**src/rtl/fphub_adder_pipe.sv**
```systemverilog
// Three-stage pipelined HUB floating-point adder/subtractor with valid/ready handshake.
// S1 classifies/aligns, S2 adds and counts leading zeros, S3 normalises and packs.
module fphub_adder_pipe #(
    parameter int unsigned M = 23,
    parameter int unsigned E = 8
) (
    input  logic         clk,
    input  logic         rst_n,
    input  logic         in_valid,
    output logic         in_ready,
    input  logic [E+M:0] x,
    input  logic [E+M:0] y,
    input  logic         op_sub,
    output logic         out_valid,
    input  logic         out_ready,
    output logic [E+M:0] z,
    output logic [2:0]   flags
);
    localparam int unsigned W  = E + M + 1;
    localparam int unsigned MW = M + 3;
    localparam int unsigned LW = $clog2(MW);
    localparam int unsigned CW = ((E > LW) ? E : LW) + 1;

    logic          adv;

    // Stage 1 registers
    logic          v1_q, v1_d, spec1_q, spec1_d, sub1_q, sub1_d, sz1_q, sz1_d;
    logic [W-1:0]  spz1_q, spz1_d;
    logic [2:0]    spf1_q, spf1_d;
    logic [E-1:0]  ez1_q, ez1_d;
    logic [MW-1:0] maj1_q, maj1_d, min1_q, min1_d;

    // Stage 2 registers
    logic          v2_q, v2_d, spec2_q, spec2_d, sub2_q, sub2_d, sz2_q, sz2_d;
    logic [W-1:0]  spz2_q, spz2_d;
    logic [2:0]    spf2_q, spf2_d;
    logic [E-1:0]  ez2_q, ez2_d;
    logic [MW-1:0] res2_q, res2_d;
    logic [LW-1:0] lz2_q, lz2_d;

    // Stage 3 (output) registers
    logic          v3_q, v3_d;
    logic [W-1:0]  z_q, z_d;
    logic [2:0]    flags_q, flags_d;

    // Combinational intermediates
    logic          sx, sy, x_zero, y_zero, x_max, y_max, x_major;
    logic [E-1:0]  ex, ey, shamt, e_inc;
    logic [M-1:0]  mx, my;
    logic [MW-1:0] maj_ext, min_ext, res;
    logic [LW-1:0] lz;
    logic [W-1:0]  z_n;
    logic [2:0]    f_n;

    assign adv       = ~v3_q | out_ready;
    assign in_ready  = adv;
    assign out_valid = v3_q;
    assign z         = z_q;
    assign flags     = flags_q;

    always_comb begin
        sx      = x[W-1];
        sy      = y[W-1] ^ op_sub;
        ex      = x[W-2:M];
        ey      = y[W-2:M];
        mx      = x[M-1:0];
        my      = y[M-1:0];
        x_zero  = (ex == '0);
        y_zero  = (ey == '0);
        x_max   = (ex == '1);
        y_max   = (ey == '1);
        x_major = ({ex, mx} >= {ey, my});
        maj_ext = x_major ? {1'b0, 1'b1, mx, 1'b1} : {1'b0, 1'b1, my, 1'b1};
        min_ext = x_major ? {1'b0, 1'b1, my, 1'b1} : {1'b0, 1'b1, mx, 1'b1};
        shamt   = x_major ? (ex - ey) : (ey - ex);

        v1_d    = v1_q;
        spec1_d = spec1_q;
        spz1_d  = spz1_q;
        spf1_d  = spf1_q;
        sub1_d  = sub1_q;
        sz1_d   = sz1_q;
        ez1_d   = ez1_q;
        maj1_d  = maj1_q;
        min1_d  = min1_q;
        if (adv) begin
            v1_d    = in_valid;
            spec1_d = x_zero | y_zero | x_max | y_max;
            if (x_max | y_max) begin
                spz1_d = {(x_max ? sx : sy), {(W-1){1'b1}}};
                spf1_d = 3'b101;
            end else if (x_zero & y_zero) begin
                spz1_d = '0;
                spf1_d = 3'b001;
            end else if (x_zero) begin
                spz1_d = {sy, y[W-2:0]};
                spf1_d = 3'b001;
            end else if (y_zero) begin
                spz1_d = x;
                spf1_d = 3'b001;
            end else begin
                spz1_d = '0;
                spf1_d = 3'b000;
            end
            sub1_d = sx ^ sy;
            sz1_d  = x_major ? sx : sy;
            ez1_d  = x_major ? ex : ey;
            maj1_d = maj_ext;
            min1_d = (32'(shamt) >= MW) ? '0 : (min_ext >> shamt);
        end
    end

    // Effective subtraction always takes major - minor, so res[M+2] is 0 there
    // and the leading-zero count only needs to span res[M+1:0].
    always_comb begin
        res = sub1_q ? (maj1_q - min1_q) : (maj1_q + min1_q);
        lz  = '0;
        for (int unsigned i = 0; i < M + 2; i++) begin
            if (res[i]) lz = LW'(M + 1 - i);
        end

        v2_d    = v2_q;
        spec2_d = spec2_q;
        spz2_d  = spz2_q;
        spf2_d  = spf2_q;
        sub2_d  = sub2_q;
        sz2_d   = sz2_q;
        ez2_d   = ez2_q;
        res2_d  = res2_q;
        lz2_d   = lz2_q;
        if (adv) begin
            v2_d    = v1_q;
            spec2_d = spec1_q;
            spz2_d  = spz1_q;
            spf2_d  = spf1_q;
            sub2_d  = sub1_q;
            sz2_d   = sz1_q;
            ez2_d   = ez1_q;
            res2_d  = res;
            lz2_d   = lz;
        end
    end

    always_comb begin
        e_inc = ez2_q + 1'b1;
        z_n   = '0;
        f_n   = 3'b000;
        if (spec2_q) begin
            z_n = spz2_q;
            f_n = spf2_q;
        end else if (sub2_q) begin
            if (res2_q == '0) begin
                z_n = '0;
            end else if (CW'(ez2_q) <= CW'(lz2_q)) begin
                z_n = '0;
                f_n = 3'b010;
            end else begin
                z_n = {sz2_q, ez2_q - E'(lz2_q), M'((res2_q << lz2_q) >> 1)};
            end
        end else if (res2_q[M+2]) begin
            if (e_inc == '1) begin
                z_n = {sz2_q, {(W-1){1'b1}}};
                f_n = 3'b100;
            end else begin
                z_n = {sz2_q, e_inc, M'(res2_q >> 2)};
            end
        end else begin
            z_n = {sz2_q, ez2_q, M'(res2_q >> 1)};
        end

        v3_d    = v3_q;
        z_d     = z_q;
        flags_d = flags_q;
        if (adv) begin
            v3_d = v2_q;
            if (v2_q) begin
                z_d     = z_n;
                flags_d = f_n;
            end
        end
    end

    always_ff @(posedge clk or negedge rst_n) begin
        if (!rst_n) begin
            v1_q    <= 1'b0;
            spec1_q <= 1'b0;
            spz1_q  <= '0;
            spf1_q  <= '0;
            sub1_q  <= 1'b0;
            sz1_q   <= 1'b0;
            ez1_q   <= '0;
            maj1_q  <= '0;
            min1_q  <= '0;
            v2_q    <= 1'b0;
            spec2_q <= 1'b0;
            spz2_q  <= '0;
            spf2_q  <= '0;
            sub2_q  <= 1'b0;
            sz2_q   <= 1'b0;
            ez2_q   <= '0;
            res2_q  <= '0;
            lz2_q   <= '0;
            v3_q    <= 1'b0;
            z_q     <= '0;
            flags_q <= '0;
        end else begin
            v1_q    <= v1_d;
            spec1_q <= spec1_d;
            spz1_q  <= spz1_d;
            spf1_q  <= spf1_d;
            sub1_q  <= sub1_d;
            sz1_q   <= sz1_d;
            ez1_q   <= ez1_d;
            maj1_q  <= maj1_d;
            min1_q  <= min1_d;
            v2_q    <= v2_d;
            spec2_q <= spec2_d;
            spz2_q  <= spz2_d;
            spf2_q  <= spf2_d;
            sub2_q  <= sub2_d;
            sz2_q   <= sz2_d;
            ez2_q   <= ez2_d;
            res2_q  <= res2_d;
            lz2_q   <= lz2_d;
            v3_q    <= v3_d;
            z_q     <= z_d;
            flags_q <= flags_d;
        end
    end

endmodule

```
**config.mk**
```make
export PLATFORM = asap7
export DESIGN_NAME = fphub_adder_pipe
export DESIGN_NICKNAME = d
export VERILOG_FILES = /design/src/rtl/fphub_adder_pipe.sv
export SDC_FILE = /design/constraint.sdc
export NUM_CORES = 1
export LEC_CHECK = 0
export BUFFER_PORTS_ARGS = -buffer_cell BUFx2_ASAP7_75t_R
export CORE_MARGIN = 2.5
export CORE_UTILIZATION = 48
export CORNER = TC
export DETAILED_ROUTE_END_ITERATION = 8
export PLACE_DENSITY = 0.71
export SKIP_CTS_REPAIR_TIMING = 1
export SLEW_MARGIN = 20
export SYNTH_ARGS = -nofsm -noshare
export SYNTH_HDL_FRONTEND = slang
export SYNTH_SLANG_ARGS = --single-unit
```
**constraint.sdc**
```tcl
# times in ps, capacitances in fF
create_clock -name clk -period 640 [get_ports clk]
set_input_delay 32 -clock clk [delete_from_list [all_inputs] [get_ports clk]]
set_output_delay 32 -clock clk [all_outputs]
set_load 1 [all_outputs]
```
==> results.txt, run 1 <==
* Run status: completed
* Maximum number of pins on one net before global-route repair: 150
- Number of global-route vias before repair: ~19000
- The share of total power dissipated in the clock network is 0.098.
* Slowest stage cell on the critical path: DFFASRHQNx1_ASAP7_75t_R
- Most frequent standard cell in the layout excluding fill and tap cells: AO21x1_ASAP7_75t_R
- Of the synthesized area, sequential elements account for 0.279.
* Buffer cell driving the clock tree root: BUFx8_ASAP7_75t_R
- Number of input and output port buffers inserted: 105
* Synthesis Warnings: 1
- By area the synthesized netlist is led by DFFASRHQNx1_ASAP7_75t_R (28%), AO21x1_ASAP7_75t_R (6.9%), AND2x2_ASAP7_75t_R (6.1%).
- After detailed routing, the wire length on M2 is roughly 2600 um.
- Drt wl/cell: ~2.7 um
* Sum of internal, switching and leakage power: roughly 3200 uW
- 0 antenna diodes ended up in the layout.
- Clock latency reported for the late side of the worst-skew pair: about 85 ps
* Share of power burned in combinational logic: 0.699
* Final-layout setup total negative slack: 0 ps
* Commonest cells after routing, fill and taps aside: AO21x1_ASAP7_75t_R (221), DFFASRHQNx1_ASAP7_75t_R (206), TIEHIx1_ASAP7_75t_R (206)
- The routed design has about 7200 um of wire.
- Final setup vio count: 0
* Synth top area share: 0.279
- Crit path max fanout: 15
- Initial Util: 0.489
* Reg clk slew, reported paths: roughly 15 ps
- Cell type with the highest aggregate area in the netlist: DFFASRHQNx1_ASAP7_75t_R
* Number of maximum-capacitance constraint violations: 0
* CTS HTree Levels: 1
* Internal power component: around 1800 uW
- On the final layout, the worst clock skew is 8.93 ps.
* Sum of M4 wire segment lengths after detailed routing: ~940 um
- Period utilisation layout: 0.934
* Unrepaired setup endpoints after global routing: false
* Io pins: about 110
- For this run, the total global-route usage over all layers was measured as 0.0960.
* Most used DFF post-synth: DFFASRHQNx1_ASAP7_75t_R
* Count of routing violations after the opening detailed-route iteration: around 720
- Power density over the cells: ~11000 nW/um^2
- Longest individual stage delay on the worst path: ~75 ps
- At the worst endpoint, the required time is between 600 and 700 ps.
- Vias: around 22000
- Horizontal die dimension: about 29 um
* CTS tree: built
- Summing every instance area after synthesis gives between 200 and 300 um^2.
- Measured along the y axis, the die boundary spans 29.1 um.
* Flop and latch count out of synthesis: approximately 210
- Startpoint-to-endpoint class of the critical path: register to register
- The first global-routing pass estimated approximately 11000 um of wire.
- Clock Tree Buf Depth: 3
* Peak clock frequency supported by timing: around 1700 MHz
- Vias per cell: 8.36
- # rows: 88
- Nature of the critical path endpoint: register
- The critical path goes through AND5x2, BUFx3, AO31x2, XNOR2x2, OAI22x1, AND5x1, OR3x1, OA21x2, OA211x2, OA31x2, AO222x2, AND4x1, AO32x1.
* Global route total overflow: 0
- Fraction of layout cells with a size suffix above 1: 0.373
- Total Nets Final: between 2000 and 3000
- The congestion estimate from routability-driven global placement came to ~0.63.
- Detail Route Antenna Nets: 0
* Share of flip-flops with an asynchronous set or reset: 1.00
- The core region is 572 um^2.
- Final HPWL from detailed placement: around 5600 um
* Sequential group share of total power: 0.203
- Worst relative slew slack: 0.300
- Post-synthesis instance total: between 2000 and 2500
- Final Hold Fails: 0
* Number of design rule violations left after detail routing: 0
* Launching instance or port of the critical path: min1_q[3]$_DFFE_PN0P_
- Startpoint type of the worst setup path: register
- DRT Pass-1 Iters: 4
- The worst-case IR drop observed on VDD is approximately 4000 uV.
- Wire length on M3: 3490 um
- Max-slew violation count: 0
* Highest layer used for signal routing: M6
- For this design the total switching power over the nets is between 1000 and 1500 uW.
- Distinct cell type count of the synthesized netlist: 45
- Type of the worst min-delay path: input pin to asynchronous set/reset pin
* Synthesized area per cell: around 0.13 um^2
- From synthesis to final layout, the design area changed by 8.17%.
- Core Util, Final: 0.529
- CTS saw around 210 sinks.
* Arrival @ worst endpoint: roughly 660 ps
- Sw Share: 0.441
* Number of clock buffers inserted by TritonCTS: 14
- Slew at the pin closest to its max-slew limit: 224 ps
- In this run the critical register-to-register path is launched from min1_q[3]$_DFFE_PN0P_.
* Leakage power: around 0.21 uW
* Post-layout minimum cycle time: 598 ps
- Die ar.: between 800 and 900 um^2
==> registers in the layout, indices dropped and copies added, names as in the netlist, 5 cells and up <==
register,count
spz1_q,32
spz2_q,32
z,32
res2_q,26
min1_q,25
maj1_q,24
ez1_q,8
ez2_q,8
lz2_q,5
==> layer usage <==
layer	GRT usage	up-vias
M1	-	8193
M2	0.228	12219
M3	0.193	1628
M4	0.0264	126
M5	0.0177	2
M6	0	0
M7	0	-
==> critical path: cells and delay by family (launching register included) <==
| family | cells | cell delay, ps |
|---|---|---|
| AO/OA/AOI/OAI | 7 | 216 |
| XOR/XNOR | 1 | 37 |
| buffers and inverters | 1 | 45 |
| flip-flops | 1 | 75 |
| AND/OR/NAND/NOR | 4 | 196 |
==> final cells by class <==
cell class / instances / area [um^2]
clock buffers: 18 / 4.93
clock inverters: 6 / 0.977
fillers: 2950 / 269
inverters: 186 / 8.19
multi-input cells: 1663 / 181
flip-flops and latches: 206 / 78.1
well taps: 176 / 5.13
tie cells: 206 / 9.01
repair buffers: 191 / 15.5
==> cell families (layout without fill, tap and decap cells) <==
| group | count (synthesis) | after routing | share of synthesized area |
|---|---|---|---|
| buffers and inverters | 357 | 401 | 0.0742 |
| and+or+nand+nor | 725 | 725 | 0.239 |
| AOI/OAI and AO/OA | 800 | 800 | 0.329 |
| DFF | 206 | 206 | 0.279 |
| other | 1 | 206 | 0.000156 |
| xor gates and xnor gates | 119 | 119 | 0.0682 |
| adders and majority gates | 19 | 19 | 0.0102 |
==> through the flow <==
stage,std cells,area [um^2],setup slack (ps),hold WS (ps)
2_1_floorplan,2432,289,43.2,10.8
3_3_place_gp,2583,293,58.2,56.1
3_5_place_dp,2583,293,47.7,56.0
4_1_cts,2607,299,47.1,-34.6
5_1_grt,2652,303,31.9,0.118
6_report,2652,303,42.4,1.32
==> final timing paths <==
| path | slack, ps | to | depth (start not counted) |
|---|---|---|---|
| max | 42 | lz2_q[4]$_DFFE_PN0P_ | 13 |
| min | 1 | z[17]$_DFFE_PN0P_ | 4 |
| max reg2reg | 42 | lz2_q[4]$_DFFE_PN0P_ | 13 |
| min reg2reg | 54 | spz2_q[3]$_DFFE_PN0P_ | 1 |
| max in group asynchronous | 480 | maj1_q[4]$_DFFE_PN0P_ | 6 |
| min in group clk | 2 | maj1_q[6]$_DFFE_PN0P_ | 4 |
==> synthesized netlist by cell type (9+ instances only) <==
cell,count
AND2x2_ASAP7_75t_R,196
AND3x1_ASAP7_75t_R,72
AND4x1_ASAP7_75t_R,53
AND5x1_ASAP7_75t_R,13
AO21x1_ASAP7_75t_R,221
AO221x1_ASAP7_75t_R,53
AO22x1_ASAP7_75t_R,18
AO31x2_ASAP7_75t_R,14
AO32x1_ASAP7_75t_R,29
AOI211x1_ASAP7_75t_R,9
AOI21x1_ASAP7_75t_R,82
BUFx2_ASAP7_75t_R,163
DFFASRHQNx1_ASAP7_75t_R,206
INVx1_ASAP7_75t_R,186
MAJx2_ASAP7_75t_R,14
NAND2x1_ASAP7_75t_R,150
NOR2x1_ASAP7_75t_R,73
OA211x2_ASAP7_75t_R,119
OA21x2_ASAP7_75t_R,168
OAI21x1_ASAP7_75t_R,30
OAI22x1_ASAP7_75t_R,18
OR2x2_ASAP7_75t_R,46
OR3x1_ASAP7_75t_R,73
OR4x1_ASAP7_75t_R,20
OR5x1_ASAP7_75t_R,9
XNOR2x2_ASAP7_75t_R,74
XOR2x2_ASAP7_75t_R,44
==> power groups by stage <==
| stage | clock network, uW | logic, uW | registers, uW |
|---|---|---|---|
| 2_1_floorplan | 0 | 2000 | 601 |
| 3_3_place_gp | 0 | 2200 | 654 |
| 3_5_place_dp | 0 | 2220 | 657 |
| 4_1_cts | 318 | 2230 | 650 |
| 5_1_grt | 329 | 2340 | 659 |
| 6_report | 316 | 2250 | 651 |
(Power assumes the default switching activity.)
==> run 2, diff against run 1 <==
- BUFFER_PORTS_ARGS: -buffer_cell BUFx2_ASAP7_75t_R -> -buffer_cell BUFx4_ASAP7_75t_R
==> results.txt, run 2 (synthesis results as in run 1) <==
- Across all layers, the routed design uses 22339 vias.
- Detail Route Antenna Nets: 0
- The critical path goes through AND5x2, BUFx3, AO31x2, XNOR2x2, OAI22x1, AND5x1, OR3x1, OA21x2, OA211x2, OA31x2, AO222x2, AND4x1, AO32x1.
* Period utilisation layout: 0.937
- For the pin with the worst max-slew slack, the measured transition is 246 ps.
* DRT Pass-1 Iters: 4
- ~110 I/O pins were placed.
- Post-layout minimum cycle time: ~600 ps
* Internal power component: roughly 1800 uW
- For this design, the sink count on the clock tree is 206.
* Type of the worst min-delay path: input pin to asynchronous set/reset pin
- Setup slack on the worst reg-to-reg path comes out at a little over 40 ps.
* Clock latency reported for the late side of the worst-skew pair: around 85 ps
- Maximum number of pins on one net before global-route repair: 100
* Fraction of layout cells with a size suffix above 1: 0.371
- Clock-pin slew was measured on the worst setup and hold paths at 17 ps.
* CTS HTree Levels: 1
- For this run, the top clock speed supported by timing is ~1700 MHz.
* Share of power burned in combinational logic: 0.711
* Placeable core area: roughly 570 um^2
- Summed over all failing endpoints, the final setup total negative slack is 0 ps.
- Clock network power share: 0.084
- Along the worst path, the maximum fanout reaches 16.
- VDD sags by at most about 4000 uV.
- # rows: ~90
* Wire length of the first global-routing pass: between 10000 and 15000 um
- After legalization and detailed placement, the total HPWL measured 5660 um.
- Leakage power: 0.217 uW
- Dpl ws: 47.6 ps
- Most frequent standard cell in the layout excluding fill and tap cells: AO21x1_ASAP7_75t_R
* Total Nets Final: between 2000 and 3000
- The number of antenna diodes in the final layout is 0.
* CTS tree: built
* Commonest cells after routing, fill and taps aside: AO21x1_ASAP7_75t_R (221), DFFASRHQNx1_ASAP7_75t_R (206), TIEHIx1_ASAP7_75t_R (206)
- Dividing the detail-routed wire length by the instance count gives ~2.8 um.
- Sequential group share of total power: 0.205
* Switching power total: between 1000 and 1500 uW
* Data required time of the worst path: around 700 ps
* Startpoint type of the worst setup path: register
* Worst relative slew slack: 0.231
- Post-route cell area: between 300 and 400 um^2
- Count of routing violations after the opening detailed-route iteration: approximately 790
* Global route total overflow: 0
- Vias per cell: roughly 8.5
- Once placement finished, the instance area stood at a little under 300 um^2.
* Die ar.: ~850 um^2
- Number of clock buffers inserted by TritonCTS: 13
- STA classifies the critical path endpoint as a register.
- Final Hold Fails: 0
- Final estimated routing congestion in global placement: around 0.63
- Of the total power, the share spent switching nets is 0.442.
* Power density over the cells: 10500 nW/um^2
- Longest individual stage delay on the worst path: about 76 ps
* Post-Route Skew: about 9.1 ps
- Setup violations remaining at the end of the flow were counted as 0.
* Initial Util: 0.489
* Unrepaired setup endpoints after global routing: false
- GRT Resource Usage Total: 0.0964
- Number of global-route vias before repair: 18832
- Slowest stage cell on the critical path: DFFASRHQNx1_ASAP7_75t_R
- The critical path in this run is classified as register to register.
- The clock passes through at most 3 buffers.
- Die boundary height: about 29 um
- Growth of design area from synthesis to finish: 8.37%
* Number of design rule violations left after detail routing: 0
- The run finished with clean final reports.
* Horizontal die dimension: between 20 and 30 um
- Max-cap violations in this run came to 0.
* Buffer cell driving the clock tree root: BUFx8_ASAP7_75t_R
- For this block, the routed nets add up to roughly 7300 um of wire.
* Number of input and output port buffers inserted: about 110
- Max-slew violation count: 0
* Final WS setup: between 40 and 50 ps
- Data arrives at the worst endpoint at ~660 ps.
-- run 2: worst paths after layout --
kind / cells past startpoint / end / start
setup reg to reg: 13 / lz2_q[4]$_DFFE_PN0P_ / min1_q[3]$_DFFE_PN0P_
min in group clk: 3 / maj1_q[12]$_DFFE_PN0P_ / x[11]
max in group asynchronous: 3 / spz2_q[13]$_DFFE_PN0P_ / rst_n
hold / removal: 3 / res2_q[9]$_DFFE_PN0P_ / rst_n
hold reg to reg: 1 / spz2_q[9]$_DFFE_PN0P_ / spz1_q[9]$_DFFE_PN0P_
setup / recovery: 13 / lz2_q[4]$_DFFE_PN0P_ / min1_q[3]$_DFFE_PN0P_
-- run 2: power by group through the flow --
stage / clock network (uW) / logic (uW) / registers [uW]
floorplan: 0 / 2000 / 601
global placement: 0 / 2220 / 657
detailed placement: 0 / 2250 / 660
CTS: 271 / 2250 / 652
global route: 282 / 2350 / 662
finish: 270 / 2270 / 654
-- run 2: final cells by class --
cell class | instances | area, um^2
fill | 2968 | 269
clock inverter | 7 | 0.583
clock buffer | 15 | 3.88
sequential | 206 | 78.1
multi-input combinational | 1663 | 181
inverter | 186 | 8.19
tie | 206 | 9.01
timing repair buffer | 183 | 17.4
tap | 176 | 5.13
-- run 2: per-layer routing --
layer,part of all wire,vias to the layer above,wire length [um],global-route usage
M1,-,8174,-,-
M2,0.36,12382,2620,0.230
M3,0.49,1639,3560,0.196
M4,0.12,144,900,0.0232
M5,0.025,0,184,0.0170
M6,0,0,0,0
M7,0,-,0,0
-- run 2: critical path, delay by kind of cell, from the launching register on --
| family | cells | cell delay [ps] |
|---|---|---|
| flops | 1 | 76 |
| buf+inv | 1 | 45 |
| simple gates | 4 | 197 |
| xor+xnor | 1 | 38 |
| compound gates | 7 | 216 |
-- run 2: through the flow --
| stage | hold slack [ps] | util | std cells | power (uW) |
|---|---|---|---|---|
| 3_5_place_dp | 57.4 | 0.518 | 2585 | 2910 |
| 5_1_grt | 0.0634 | 0.530 | 2642 | 3300 |
| 3_3_place_gp | 56.8 | 0.518 | 2585 | 2880 |
| 2_1_floorplan | 10.8 | - | 2432 | 2600 |
| 6_report | 3.02 | 0.530 | 2642 | 3190 |
| 4_1_cts | -29.4 | 0.525 | 2607 | 3170 |
==> run 3, diff against run 2 <==
- clock period: 640 -> 642 ps (I/O delays scaled with it)
==> results.txt, run 3 (synthesis results as in run 1) <==
- Entering global routing, the biggest net connects 125 pins.
- Across the routed clock network, the largest skew measured is ~8.2 ps.
- Flip-flop and latch area: 78.1 um^2
- The worst setup path is launched from a register.
* DRT Pass-1 Iters: 6
- The tool flagged a number of max-cap violations equal to 0.
- Detail Route Antenna Nets: 0
- Final Hold Fails: 0
- Count of routing violations after the opening detailed-route iteration: roughly 770
* Most frequent standard cell in the layout excluding fill and tap cells: AO21x1_ASAP7_75t_R
- GRT Resource Usage Total: 0.0962
- The initial utilization of the core area, before any placement, comes to 0.489.
- For this design, the sink count on the clock tree is 206.
- Buffers placed on the I/O ports in this run total 105.
- At the pin with the least slew margin, the transition time is ~220 ps.
- Data required time of the worst path: 702 ps
* Number of clock buffers inserted by TritonCTS: 14
- Placeable core area: about 570 um^2
- Wire length of the first global-routing pass: 10700 um
* Die boundary height: 29.1 um
- Antenna cell count: 0
- Once placement completed, the tool counted placed cells totaling approximately 2600.
- The worst path needs between 500 and 600 ps of the cycle, external delays included.
- Final estimated routing congestion in global placement: between 0.6 and 0.7
- Crit path max fanout: 15
- Pin placement for this block handled roughly 110 I/O pins.
* Footprint of the multi-input gates: 181 um^2
- Detailed placement ended at an HPWL of approximately 5600 um.
* M2 layer wirelength in the final routing: around 2500 um
* Clock latency reported for the late side of the worst-skew pair: approximately 83 ps
- Wire length on M3: ~3500 um
- The floorplan step defined a die boundary enclosing about 850 um^2.
- Power density over the cells: around 11000 nW/um^2
* Peak clock frequency supported by timing: approximately 1700 MHz
- Dividing the detail-routed via count by the number of cells gives between 8 and 9.
- No sink is reached through more buffers than the 3 on the longest clock path.
* Startpoint-to-endpoint class of the critical path: register to register
- In the final layout, the share of cells above drive strength 1 is 0.372.
- After detailed routing, the total wire length is 7180 um.
* Buffer cell driving the clock tree root: BUFx8_ASAP7_75t_R
- Unrepaired setup endpoints after global routing: false
* Arrival @ worst endpoint: 656 ps
- The run finished with clean final reports.
- The worst setup path is captured at a register.
- Total Nets Final: approximately 2500
- Compared with the post-synthesis result, the final layout area differs by 9.04%.
- CTS tree: built
* Worst relative slew slack: 0.309
- The routed design uses roughly 940 um of M4 wire.
- Max-slew violation count: 0
* # rows: 88
- Final setup vio count: 0
- Reg clk slew, reported paths: roughly 16 ps
- Global route total overflow: 0
- Leakage power: between 0.2 and 0.25 uW
- Count of fill cells added during filler insertion: 2940
* Drt wl/cell: ~2.7 um
* Filler-free cell count of the finished design: ~2600
* CTS HTree Levels: 1
* Final-layout setup total negative slack: 0 ps
- Period utilisation layout: 0.927
- The worst-case IR drop observed on VDD is 3740 uV.
* Vias: 22222
* Commonest cells after routing, fill and taps aside: AO21x1_ASAP7_75t_R (221), DFFASRHQNx1_ASAP7_75t_R (206), TIEHIx1_ASAP7_75t_R (206)
- The tightest min-delay check is of the input pin to asynchronous set/reset pin type.
* Number of global-route vias before repair: between 15000 and 20000
- For this run, design rule violations remaining after detail routing come to 0.
* Horizontal die dimension: just under 30 um
## run 3: cell count changes in the layout (fill, tap and decap cells not counted)
cell                 change
BUFx16f_ASAP7_75t_R      +3
BUFx3_ASAP7_75t_R        -4
INVx3_ASAP7_75t_R        -5
BUFx2_ASAP7_75t_R        +5
BUFx8_ASAP7_75t_R        +2
BUFx10_ASAP7_75t_R       +2
INVx8_ASAP7_75t_R        -1
INVx13_ASAP7_75t_R       +1
BUFx24_ASAP7_75t_R       +1
## run 3: layout make-up
cell class,count,share of cell area
Multi-Input combinational cell,1663,0.593
Tie cell,206,0.0295
Timing Repair Buffer,185,0.0595
Tap cell,176,0.0168
Inverter,186,0.0268
Clock inverter,2,0.000955
Clock buffer,22,0.0174
Sequential cell,206,0.256
## run 3: stage by stage
step	power (uW)	cell area (um^2)	hold slack, ps	util	worst slack (ps)
2_1_floorplan	2590	289	10.9	-	45.2
3_3_place_gp	2870	296	56.8	0.517	61.4
3_5_place_dp	2900	297	41.4	0.519	53.8
4_1_cts	3210	302	-47.1	0.529	49.3
5_1_grt	3330	305	0.955	0.533	32.8
6_report	3220	305	1.26	0.533	46.5
## run 3: final timing paths
check / to / depth (start not counted) / start / slack, ps
max: lz2_q[2]$_DFFE_PN0P_ / 13 / min1_q[3]$_DFFE_PN0P_ / 47
min: res2_q[12]$_DFFE_PN0P_ / 4 / rst_n / 1
max reg2reg: lz2_q[2]$_DFFE_PN0P_ / 13 / min1_q[3]$_DFFE_PN0P_ / 47
min reg2reg: spz2_q[7]$_DFFE_PN0P_ / 1 / spz1_q[7]$_DFFE_PN0P_ / 54
max in group asynchronous: maj1_q[5]$_DFFE_PN0P_ / 5 / rst_n / 497
min in group clk: ez1_q[3]$_DFFE_PN0P_ / 3 / x[26] / 5
## run 3: power breakdown
| group | total (uW) | switching, uW | internal (uW) |
|---|---|---|---|
| Combinational | 2260 | 1110 | 1140 |
| Clock | 312 | 138 | 174 |
| Sequential | 653 | 151 | 502 |
## run 3: routing by layer
| metal | part of all wire | track usage | vias to the layer above |
|---|---|---|---|
| M5 | 0.025 | 0.0157 | 0 |
| M1 | - | - | 8181 |
| M6 | 0 | 0 | 0 |
| M7 | 0 | 0 | - |
| M2 | 0.35 | 0.226 | 12291 |
| M3 | 0.49 | 0.194 | 1616 |
| M4 | 0.13 | 0.0296 | 134 |
## run 3: worst max-delay path, cell delays in order (launching register included)
cell and delay (ps):
DFFASRHQNx1_ASAP7_75t_R 75, AND5x2_ASAP7_75t_R 75, BUFx3_ASAP7_75t_R 44, AO31x2_ASAP7_75t_R 30, XNOR2x2_ASAP7_75t_R 38, OAI22x1_ASAP7_75t_R 23
AND5x1_ASAP7_75t_R 51, OR3x1_ASAP7_75t_R 31, OA21x2_ASAP7_75t_R 32, OA211x2_ASAP7_75t_R 37, OA31x2_ASAP7_75t_R 29, AO222x2_ASAP7_75t_R 37
AND4x1_ASAP7_75t_R 38, AO32x1_ASAP7_75t_R 28
